$ cat src/rtl/instruction_sequencer.sv
// instruction_sequencer: fetches 32-bit instructions, decodes the opcode and dispatches
// commands to the matrix or integer ALU. Define WATCHDOG_EN to add a WAIT_DONE timeout.
module instruction_sequencer #(
  parameter logic [3:0] IMEM_SEL    = 4'h1,
  parameter logic [3:0] MATRIX_SEL  = 4'h2,
  parameter logic [3:0] INT_SEL     = 4'h3,
  parameter int         IMEM_DEPTH  = 10,
  parameter int         FETCH_LAT   = 1,
  parameter int         TIMEOUT_CYC = 255
) (
  input  logic        Clk,
  input  logic        nReset,
  input  logic        start,
  output logic [15:0] imem_addr,
  output logic        imem_nRead,
  input  logic [31:0] imem_data,
  output logic        cmd_valid,
  input  logic        cmd_ready,
  output logic [3:0]  cmd_unit,
  output logic [7:0]  cmd_opcode,
  output logic [7:0]  cmd_dest,
  output logic [7:0]  cmd_src1,
  output logic [7:0]  cmd_src2,
  input  logic        done_in,
  output logic [11:0] pc,
  output logic        busy,
  output logic        halted,
  output logic        fault,
  output logic [1:0]  fault_code
);

  typedef enum logic [2:0] {
    S_IDLE,
    S_FETCH,
    S_WAIT_DATA,
    S_DECODE,
    S_ISSUE,
    S_WAIT_DONE,
    S_HALT,
    S_FAULT
  } state_t;

  localparam logic [3:0]  LAT_INIT = 4'(FETCH_LAT);
  localparam logic [11:0] LAST_PC  = 12'(IMEM_DEPTH - 1);

  state_t      state;
  state_t      state_nx;
  logic [31:0] ir;
  logic [3:0]  lat_cnt;
  logic [7:0]  op;
  logic        lat_done;
  logic        is_mat;
  logic        is_int;
  logic        is_stop;
  logic        wd_expire;

  assign op       = ir[31:24];
  assign is_mat   = (op <= 8'h05);
  assign is_int   = (op >= 8'h10) && (op <= 8'h13);
  assign is_stop  = (op == 8'hFF);
  // Capture happens on the edge where the counter steps down to zero.
  assign lat_done = (lat_cnt <= 4'd1);

`ifdef WATCHDOG_EN
  localparam logic [7:0] WD_LAST = 8'(TIMEOUT_CYC - 1);
  logic [7:0] wd_cnt;

  // Held at zero while issuing so it reads zero on the first WAIT_DONE cycle.
  always_ff @(posedge Clk or negedge nReset) begin
    if (!nReset) begin
      wd_cnt <= '0;
    end else if (state == S_ISSUE) begin
      wd_cnt <= '0;
    end else if (state == S_WAIT_DONE) begin
      wd_cnt <= wd_cnt + 8'd1;
    end
  end

  assign wd_expire = (wd_cnt == WD_LAST);
`else
  logic [7:0] unused_timeout;
  assign unused_timeout = 8'(TIMEOUT_CYC);
  assign wd_expire      = 1'b0;
`endif

  always_ff @(posedge Clk or negedge nReset) begin
    if (!nReset) begin
      state <= S_IDLE;
    end else begin
      state <= state_nx;
    end
  end

  always_comb begin
    state_nx   = state;
    imem_addr  = 16'h0000;
    imem_nRead = 1'b1;
    busy       = 1'b1;
    halted     = 1'b0;
    fault      = 1'b0;
    case (state)
      S_IDLE: begin
        busy = 1'b0;
        if (start) state_nx = S_FETCH;
      end
      S_HALT: begin
        busy   = 1'b0;
        halted = 1'b1;
        if (start) state_nx = S_FETCH;
      end
      S_FAULT: begin
        busy  = 1'b0;
        fault = 1'b1;
        if (start) state_nx = S_FETCH;
      end
      S_FETCH: begin
        imem_nRead = 1'b0;
        imem_addr  = {IMEM_SEL, pc};
        state_nx   = S_WAIT_DATA;
      end
      S_WAIT_DATA: begin
        if (lat_done) state_nx = S_DECODE;
      end
      S_DECODE: begin
        if (is_mat || is_int) state_nx = S_ISSUE;
        else if (is_stop)     state_nx = S_HALT;
        else                  state_nx = S_FAULT;
      end
      S_ISSUE: begin
        if (cmd_ready) state_nx = S_WAIT_DONE;
      end
      S_WAIT_DONE: begin
        // done_in has priority over a watchdog expiry on the same cycle.
        if (done_in)        state_nx = (pc == LAST_PC) ? S_FAULT : S_FETCH;
        else if (wd_expire) state_nx = S_FAULT;
      end
      default: state_nx = S_IDLE;
    endcase
  end

  always_ff @(posedge Clk or negedge nReset) begin
    if (!nReset) begin
      pc         <= '0;
      ir         <= '0;
      lat_cnt    <= '0;
      fault_code <= 2'd0;
      cmd_valid  <= 1'b0;
      cmd_unit   <= '0;
      cmd_opcode <= '0;
      cmd_dest   <= '0;
      cmd_src1   <= '0;
      cmd_src2   <= '0;
    end else begin
      case (state)
        S_IDLE, S_HALT, S_FAULT: begin
          if (start) begin
            pc         <= '0;
            fault_code <= 2'd0;
          end
        end
        S_FETCH: begin
          lat_cnt <= LAT_INIT;
        end
        S_WAIT_DATA: begin
          lat_cnt <= lat_cnt - 4'd1;
          if (lat_done) ir <= imem_data;
        end
        S_DECODE: begin
          if (is_mat || is_int) begin
            cmd_valid  <= 1'b1;
            cmd_unit   <= is_mat ? MATRIX_SEL : INT_SEL;
            cmd_opcode <= ir[31:24];
            cmd_dest   <= ir[23:16];
            cmd_src1   <= ir[15:8];
            cmd_src2   <= ir[7:0];
          end else if (!is_stop) begin
            fault_code <= 2'd1;
          end
        end
        S_ISSUE: begin
          if (cmd_ready) begin
            cmd_valid  <= 1'b0;
            cmd_unit   <= '0;
            cmd_opcode <= '0;
            cmd_dest   <= '0;
            cmd_src1   <= '0;
            cmd_src2   <= '0;
          end
        end
        S_WAIT_DONE: begin
          if (done_in) begin
            if (pc == LAST_PC) fault_code <= 2'd2;
            else               pc <= pc + 12'd1;
          end else if (wd_expire) begin
            fault_code <= 2'd3;
          end
        end
        default: ;
      endcase
    end
  end

endmodule

$ cat config.mk
export PLATFORM = asap7
export DESIGN_NAME = instruction_sequencer
export DESIGN_NICKNAME = d
export VERILOG_FILES = /design/src/rtl/instruction_sequencer.sv
export SDC_FILE = /design/constraint.sdc
export NUM_CORES = 1
export LEC_CHECK = 0
export BUFFER_PORTS_ARGS = -buffer_cell BUFx2_ASAP7_75t_R
export CAP_MARGIN = 10
export CORE_MARGIN = 2
export CORE_UTILIZATION = 56
export CORNER = TC
export CTS_CLUSTER_DIAMETER = 50
export DETAILED_ROUTE_END_ITERATION = 7
export GPL_TIMING_DRIVEN = 0
export PLACE_DENSITY = 0.82
export SYNTH_ARGS = -nofsm -noshare
export SYNTH_HDL_FRONTEND = slang
export SYNTH_SLANG_ARGS = --single-unit
export TNS_END_PERCENT = 50
$ cat constraint.sdc
# times in ps, capacitances in fF
create_clock -name Clk -period 340 [get_ports Clk]
set_input_delay 51 -clock Clk [delete_from_list [all_inputs] [get_ports Clk]]
set_output_delay 51 -clock Clk [all_outputs]
set_load 1 [all_outputs]
==> out/metrics.cfg, run 1 <==
[detailed_routing]
first_iter_violations = 76
drt_pass1_iterations = 4
wl_m4_um = 169
routed_wl_mm = 1.47
avgRoutedWirePerCell_um = 1.98
vias = 4878
m3_length_um = 699
drc = 0
wl_m2_um = 518
antenna_left = 0
post_drt_via_cell_ratio = 6.57

[worst_hold_path]
hold_class = input port to flop

[final_layout]
layout_commonest_cell = BUFx2
finish.instance_area_um2 = 83.7
fillers = 548
multi_input_area_um2 = 26.6
antenna_cells = 0
final_cell_mix = BUFx2, DFFASRHQNx1, TIEHIx1
regArea_um2 = 33.0
fin_nets = 696
syn_to_final_growth_pct = 29.2
drive_gt1_share_pct = 37.2
fin_cells = 742

[die]
die_h_um = 14.8
initial_utilization_pct = 57.6
num_rows = 39
coreArea_um2 = 113
die_w_um = 14.8
die_area_um2 = 218
ios = 108

[global_routing]
grt_use_m3_pct = 15.8
m2_usage_pct = 17.5
grt_max_degree = 39
grt_pass1_vias = 4404
grtUsageTotal_pct = 8.12
busiest_layer = M2
grt_use_m4_pct = 3.45
grt_pass1_wl_mm = 2.29
grt-ovfl-total = 0

[status]
status = finished clean

[power]
powerDensity_mw_per_mm2 = 16600
intPower_uw = 811
netSwitchingPower_uw = 576
power_mw = 1.39
seqPwrFrac_pct = 37.2
p_clk_share_pct = 13.3
ir_drop_mv = 7.32
switching_share_pct = 41.5
p_leak_nw = 58.9
power_frac_comb_pct = 49.5

[clock_tree]
numClockSinks = 87
numCtsBuffers = 9
clock_path_buffers = 2
root_buffer = BUFx4
htree_levels = 3
cts_tree = built
clk_latency_ps = 65
path_clk_slew_ps = 28

[sta]
finalSetupViolations = 0
setup_tns_ps = 0
rsz0062_at_grt = no
period_minus_slack_ps = 327
hold_viol_final = 0
fmax_mhz = 3060
slew_viol_final = 0
fin_crit_sh_pct = 96.1
worst_pin_slew_ps = 65.6
fin_skew_ps = 4.45
relSlewSlack_pct = 79.5

[yosys]
async_flop_share_pct = 100
ys_seq_area_share_pct = 50.9
yosys.area.top_type = DFFASRHQNx1
synth_area_leaders = DFFASRHQNx1, NOR2x1, OAI22x1
avgSynthCellArea_um2 = 0.155
synth_flop_cell = DFFASRHQNx1
synth_cell_type_count = 48
yosys_warnings = 1
yosys.area.top_type_share_pct = 50.9
ys_ff_latch = 87
netlist_area_um2 = 64.8
synthCells = 419

[setup_path]
crit_path_end_kind = primary output
cp.arrival_ps = 276
crit_family = buffers and inverters
cp.required_ps = 289
crit_fanout = 10
cp_cell_sequence = BUFx12 > INVx4 > OR3x2 > BUFx6f > NOR2x1 > BUFx2
max_stage_delay_ps = 67
criticalPathCategory = flop to primary output
worst_path_max_delay_cell = DFFASRHQNx1
critPathBufInv = 4
critPathLaunchType = flop

[placed_design]
io_buffers = 102
place_area_um2 = 79.1
dp.cells = 691
hpwlAfterDp_mm = 1.12
place_congestion = 0.580

[job]
max-cap-violations = 0

-- Yosys cell counts, types with 3 or more instances --
| library cell | instances |
|---|---|
| DFFASRHQNx1 | 87 |
| INVx1 | 55 |
| NOR2x1 | 52 |
| AO21x1 | 42 |
| OAI22x1 | 30 |
| AND3x1 | 15 |
| AND2x2 | 14 |
| BUFx3 | 14 |
| BUFx2 | 11 |
| OR3x1 | 10 |
| AND4x1 | 7 |
| NAND2x1 | 6 |
| AND5x1 | 5 |
| OR2x2 | 5 |
| AO31x2 | 4 |
| INVx2 | 4 |
| OA211x2 | 4 |
| OR5x1 | 4 |
| AO21x2 | 3 |
| NAND2x2 | 3 |
| OA21x2 | 3 |
| OA31x2 | 3 |
| OAI21x1 | 3 |
| OR3x2 | 3 |
-- final timing paths --
kind                                 startpoint                 endpoint  slack (ps)  depth (start not counted)
setup / recovery           state[1]$_DFFE_PN0P_             imem_addr[9]          13                          6
hold / removal                    imem_data[24]       ir[24]$_DFFE_PN0P_           3                          2
setup reg to reg           state[1]$_DFFE_PN0P_        pc[1]$_DFFE_PN0P_          41                          7
hold reg to reg               ir[2]$_DFFE_PN0P_  cmd_src2[2]$_DFFE_PN0P_          55                          1
max in group asynchronous                nReset  cmd_unit[1]$_DFFE_PN0P_         253                          4
min in group asynchronous                nReset        pc[2]$_DFFE_PN0P_          15                          3
-- sequential cells by signal, summed over array words and instances, names as in the netlist --
register    count
cmd_dest        8
cmd_opcode      8
cmd_src1        8
cmd_src2        8
cmd_unit        2
fault_code      2
ir             32
lat_cnt         4
pc             12
state           3
-- layout make-up --
| class | count | area share (%) |
|---|---|---|
| multi-input combinational | 243 | 31.8 |
| inverter | 60 | 3.26 |
| clock inverter | 6 | 0.992 |
| sequential | 87 | 39.4 |
| tie | 92 | 4.81 |
| buffer | 26 | 2.87 |
| clock buffer | 10 | 1.31 |
| timing repair buffer | 140 | 12.9 |
| tap | 78 | 2.72 |
-- per-layer routing --
| metal | up-vias | part of all wire, % |
|---|---|---|
| M7 | - | 0 |
| M5 | 0 | 5.6 |
| M1 | 1801 | - |
| M4 | 73 | 11 |
| M2 | 2656 | 35 |
| M6 | 0 | 0 |
| M3 | 348 | 48 |
-- stage by stage --
step / worst slack, ps / util, % / hold slack, ps
finish: 13.2 / 74.4 / 2.78
floorplan: 66.8 / - / 29.8
CTS: 10.7 / 72.3 / 0.316
global route: 3.22 / 74.4 / 0.0399
global placement: 38.1 / 69.7 / 57.2
detailed placement: 33.7 / 70.3 / 57.4
-- worst register-to-register path, delay by kind of cell, from the launching register on --
kind | cells | stage delay, ps
buffers and inverters | 2 | 53
flip-flops | 1 | 69
AO/OA/AOI/OAI | 2 | 74
AND/OR/NAND/NOR | 3 | 86
-- power by group through the flow --
stage | sequential (mW) | combinational, mW | clock [mW]
floorplan | 0.513 | 0.526 | 0
global placement | 0.523 | 0.651 | 0
detailed placement | 0.526 | 0.662 | 0
CTS | 0.515 | 0.674 | 0.186
global route | 0.523 | 0.721 | 0.195
finish | 0.516 | 0.687 | 0.184
-- kinds of logic after synthesis --
logic type	synth area share [%]
and+or+nand+nor	21.3
other	0.135
DFF	50.9
xor gates and xnor gates	0.989
buffers and inverters	7.96
AOI/OAI and AO/OA	18.8
-- repair_timing --
action | 4_1_cts | 5_1_grt
endpoints found under the setup margin | 10 | 1
pin swaps | 1 | 0
gates resized for setup | 5 | 0
endpoints found under the hold margin | 17 | 28
setup buffers | 2 | 3
hold buffers | 3 | 28
Note: power is estimated with default switching activity, not from simulation.
==> run 2, diff against run 1 <==
CORE_UTILIZATION = 50   (was 56)
PLACE_DENSITY = 0.78   (was 0.82)
clock period = 287 ps   (was 340 ps; I/O delays follow)
==> out/metrics.cfg, run 2 (synthesized netlist as in run 1, its figures left out) <==
[status]
status = finished with violations  ; was finished clean
violations = negative setup slack

[setup_path]
critPathBufInv = 3  ; was 4
cp_cell_sequence = BUFx12 > BUFx3 > BUFx12f > OR3x1 > OA31x2 > NAND2x2 > OR3x2 > AO221x2  ; was BUFx12 > INVx4 > OR3x2 > BUFx6f > NOR2x1 > BUFx2
crit_fanout = 9  ; was 10
max_stage_delay_ps = 68  ; was 67 ps
cp.required_ps = 334  ; was 289 ps
rrSetupSlack_ps = -31  ; was 41 ps
cp.arrival_ps = 365  ; was 276 ps
crit_family = simple AND/OR/NAND/NOR gates  ; was buffers and inverters
criticalPathCategory = flop to flop  ; was flop to primary output
worst_path_max_delay_cell = DFFASRHQNx1  ; unchanged
crit_path_end_kind = flop  ; was primary output
critPathLaunchType = flop  ; unchanged

[final_layout]
fin_cells = 757  ; was 742
antenna_cells = 0  ; unchanged
layout_commonest_cell = BUFx2  ; unchanged
final_cell_mix = BUFx2, DFFASRHQNx1, TIEHIx1  ; unchanged
utilization_pct = 69.1  ; was 74.4%
fin_nets = 708  ; was 696
fillers = 628  ; was 548
regArea_um2 = 33.0  ; unchanged
reg_top3 = ir: 32 flops, pc: 12 flops  ; unchanged
multi_input_area_um2 = 27.5  ; was 26.6 um2
finish.instance_area_um2 = 86.3  ; was 83.7 um2
syn_to_final_growth_pct = 33.1  ; was 29.2%
largest_reg_flops = 32  ; unchanged
drive_gt1_share_pct = 40.0  ; was 37.2%
regMostFlops = ir  ; unchanged

[detailed_routing]
wl_m4_um = 198  ; was 169 um
drt_pass1_iterations = 4  ; unchanged
antenna_left = 0  ; unchanged
first_iter_violations = 116  ; was 76
drc = 0  ; unchanged
post_drt_via_cell_ratio = 6.60  ; was 6.57
avgRoutedWirePerCell_um = 2.06  ; was 1.98 um
m3_length_um = 780  ; was 699 um
wl_m2_um = 508  ; was 518 um
routed_wl_mm = 1.56  ; was 1.47 mm
vias = 4994  ; was 4878

[sta]
slew_viol_final = 0  ; unchanged
fin_hold_ws_ps = 2.63  ; was 2.78 ps
setup_tns_ps = -764  ; was 0 ps
relSlewSlack_pct = 54.3  ; was 79.5%
hold_viol_final = 0  ; unchanged
worst_pin_slew_ps = 146  ; was 65.6 ps
fin_skew_ps = 4.96  ; was 4.45 ps
layout_setup_ws_ps = -31.4  ; was 13.2 ps
fmax_mhz = 3140
finalSetupViolations = 32  ; was 0
rsz0062_at_grt = yes  ; was no
fin_crit_sh_pct = 111
period_minus_slack_ps = 318

[placed_design]
hpwlAfterDp_mm = 1.12  ; about the same
dp.cells = 694  ; was 691
dp_slack_ps = -11.5  ; was 33.7 ps
place_congestion = 0.544  ; was 0.580
io_buffers = 102  ; unchanged
place_area_um2 = 79.1  ; about the same

[clock_tree]
path_clk_slew_ps = 26  ; was 28 ps
root_buffer = BUFx4  ; unchanged
numClockSinks = 87  ; unchanged
cts_tree = built  ; unchanged
clock_path_buffers = 2  ; unchanged
clk_latency_ps = 64  ; was 65 ps
htree_levels = 3  ; unchanged
numCtsBuffers = 9  ; unchanged

[power]
power_mw = 1.72  ; was 1.39 mW
ir_drop_mv = 11.5  ; was 7.32 mV
powerDensity_mw_per_mm2 = 19900  ; was 16600 mW/mm2
p_leak_nw = 63.8  ; was 58.9 nW

[global_routing]
grt-ovfl-total = 0  ; unchanged
grt_pass1_wl_mm = 2.38  ; was 2.29 mm
grt_max_degree = 47  ; was 39
grt_pass1_vias = 4563  ; was 4404
grtUsageTotal_pct = 7.86  ; was 8.12%

[die]
initial_utilization_pct = 51.9  ; was 57.6%
num_rows = 41  ; was 39
die_area_um2 = 237  ; was 218 um2
die_w_um = 15.4  ; was 14.8 um
die_h_um = 15.4  ; was 14.8 um
ios = 108  ; unchanged
coreArea_um2 = 125  ; was 113 um2

[worst_hold_path]
hold_class = input port to asynchronous set/reset pin  ; was input port to flop

[job]
max-cap-violations = 0  ; unchanged

run 2: cell count changes in the layout (fill, tap and decap cells not counted), moves of 8 or more:
cell,change
BUFx6f,+9
BUFx3,+14
BUFx2,-10
NOR2x2,+8
NOR2x1,-8
run 2: metal layers:
metal	track usage (%)	share of wire, %	vias to the layer above
M5	2.27	4.7	0
M7	0	0	-
M4	3.49	13	76
M2	16.6	33	2700
M6	0	0	0
M3	16.1	50	395
M1	-	-	1823
run 2: final timing paths:
| kind | depth (start not counted) | start | to |
|---|---|---|---|
| worst max-delay path | 8 | state[1]$_DFFE_PN0P_ | pc[9]$_DFFE_PN0P_ |
| worst min-delay path | 2 | nReset | pc[3]$_DFFE_PN0P_ |
| worst max register to register | 8 | state[1]$_DFFE_PN0P_ | pc[9]$_DFFE_PN0P_ |
| worst min register to register | 1 | ir[21]$_DFFE_PN0P_ | cmd_dest[5]$_DFFE_PN0P_ |
| max in group asynchronous | 3 | nReset | lat_cnt[3]$_DFFE_PN0P_ |
| min in group Clk | 3 | imem_data[22] | ir[22]$_DFFE_PN0P_ |
run 2: layout make-up:
class | instances | area share, %
tap | 82 | 2.77
clock buffer | 13 | 1.55
sequential | 87 | 38.2
clock inverter | 2 | 0.220
inverter | 60 | 3.26
timing repair buffer | 152 | 14.3
multi-input combinational | 243 | 31.8
buffer | 26 | 3.13
tie | 92 | 4.66
run 2: repair_timing:
| action | in CTS | in global routing |
|---|---|---|
| endpoints found under the setup margin | 42 | 70 |
| pin swaps | 5 | 8 |
| hold buffers | 33 | 0 |
| cloned | 1 | 0 |
| setup buffers | 14 | 2 |
| gates resized for setup | 36 | 23 |
| hold endpoints to repair | 56 | 0 |
run 2: power by group:
group          internal [mW]  switching, mW
sequential             0.488          0.120
combinational          0.446          0.460
clock                 0.0852          0.117
total                   1.02          0.697
run 2: worst reg2reg max path: stages (launching register included):
cell and delay, ps:
DFFASRHQNx1 68, BUFx12 34, BUFx3 21, BUFx12f 20, OR3x1 29, OA31x2 40
NAND2x2 26, OR3x2 29, AO221x2 35
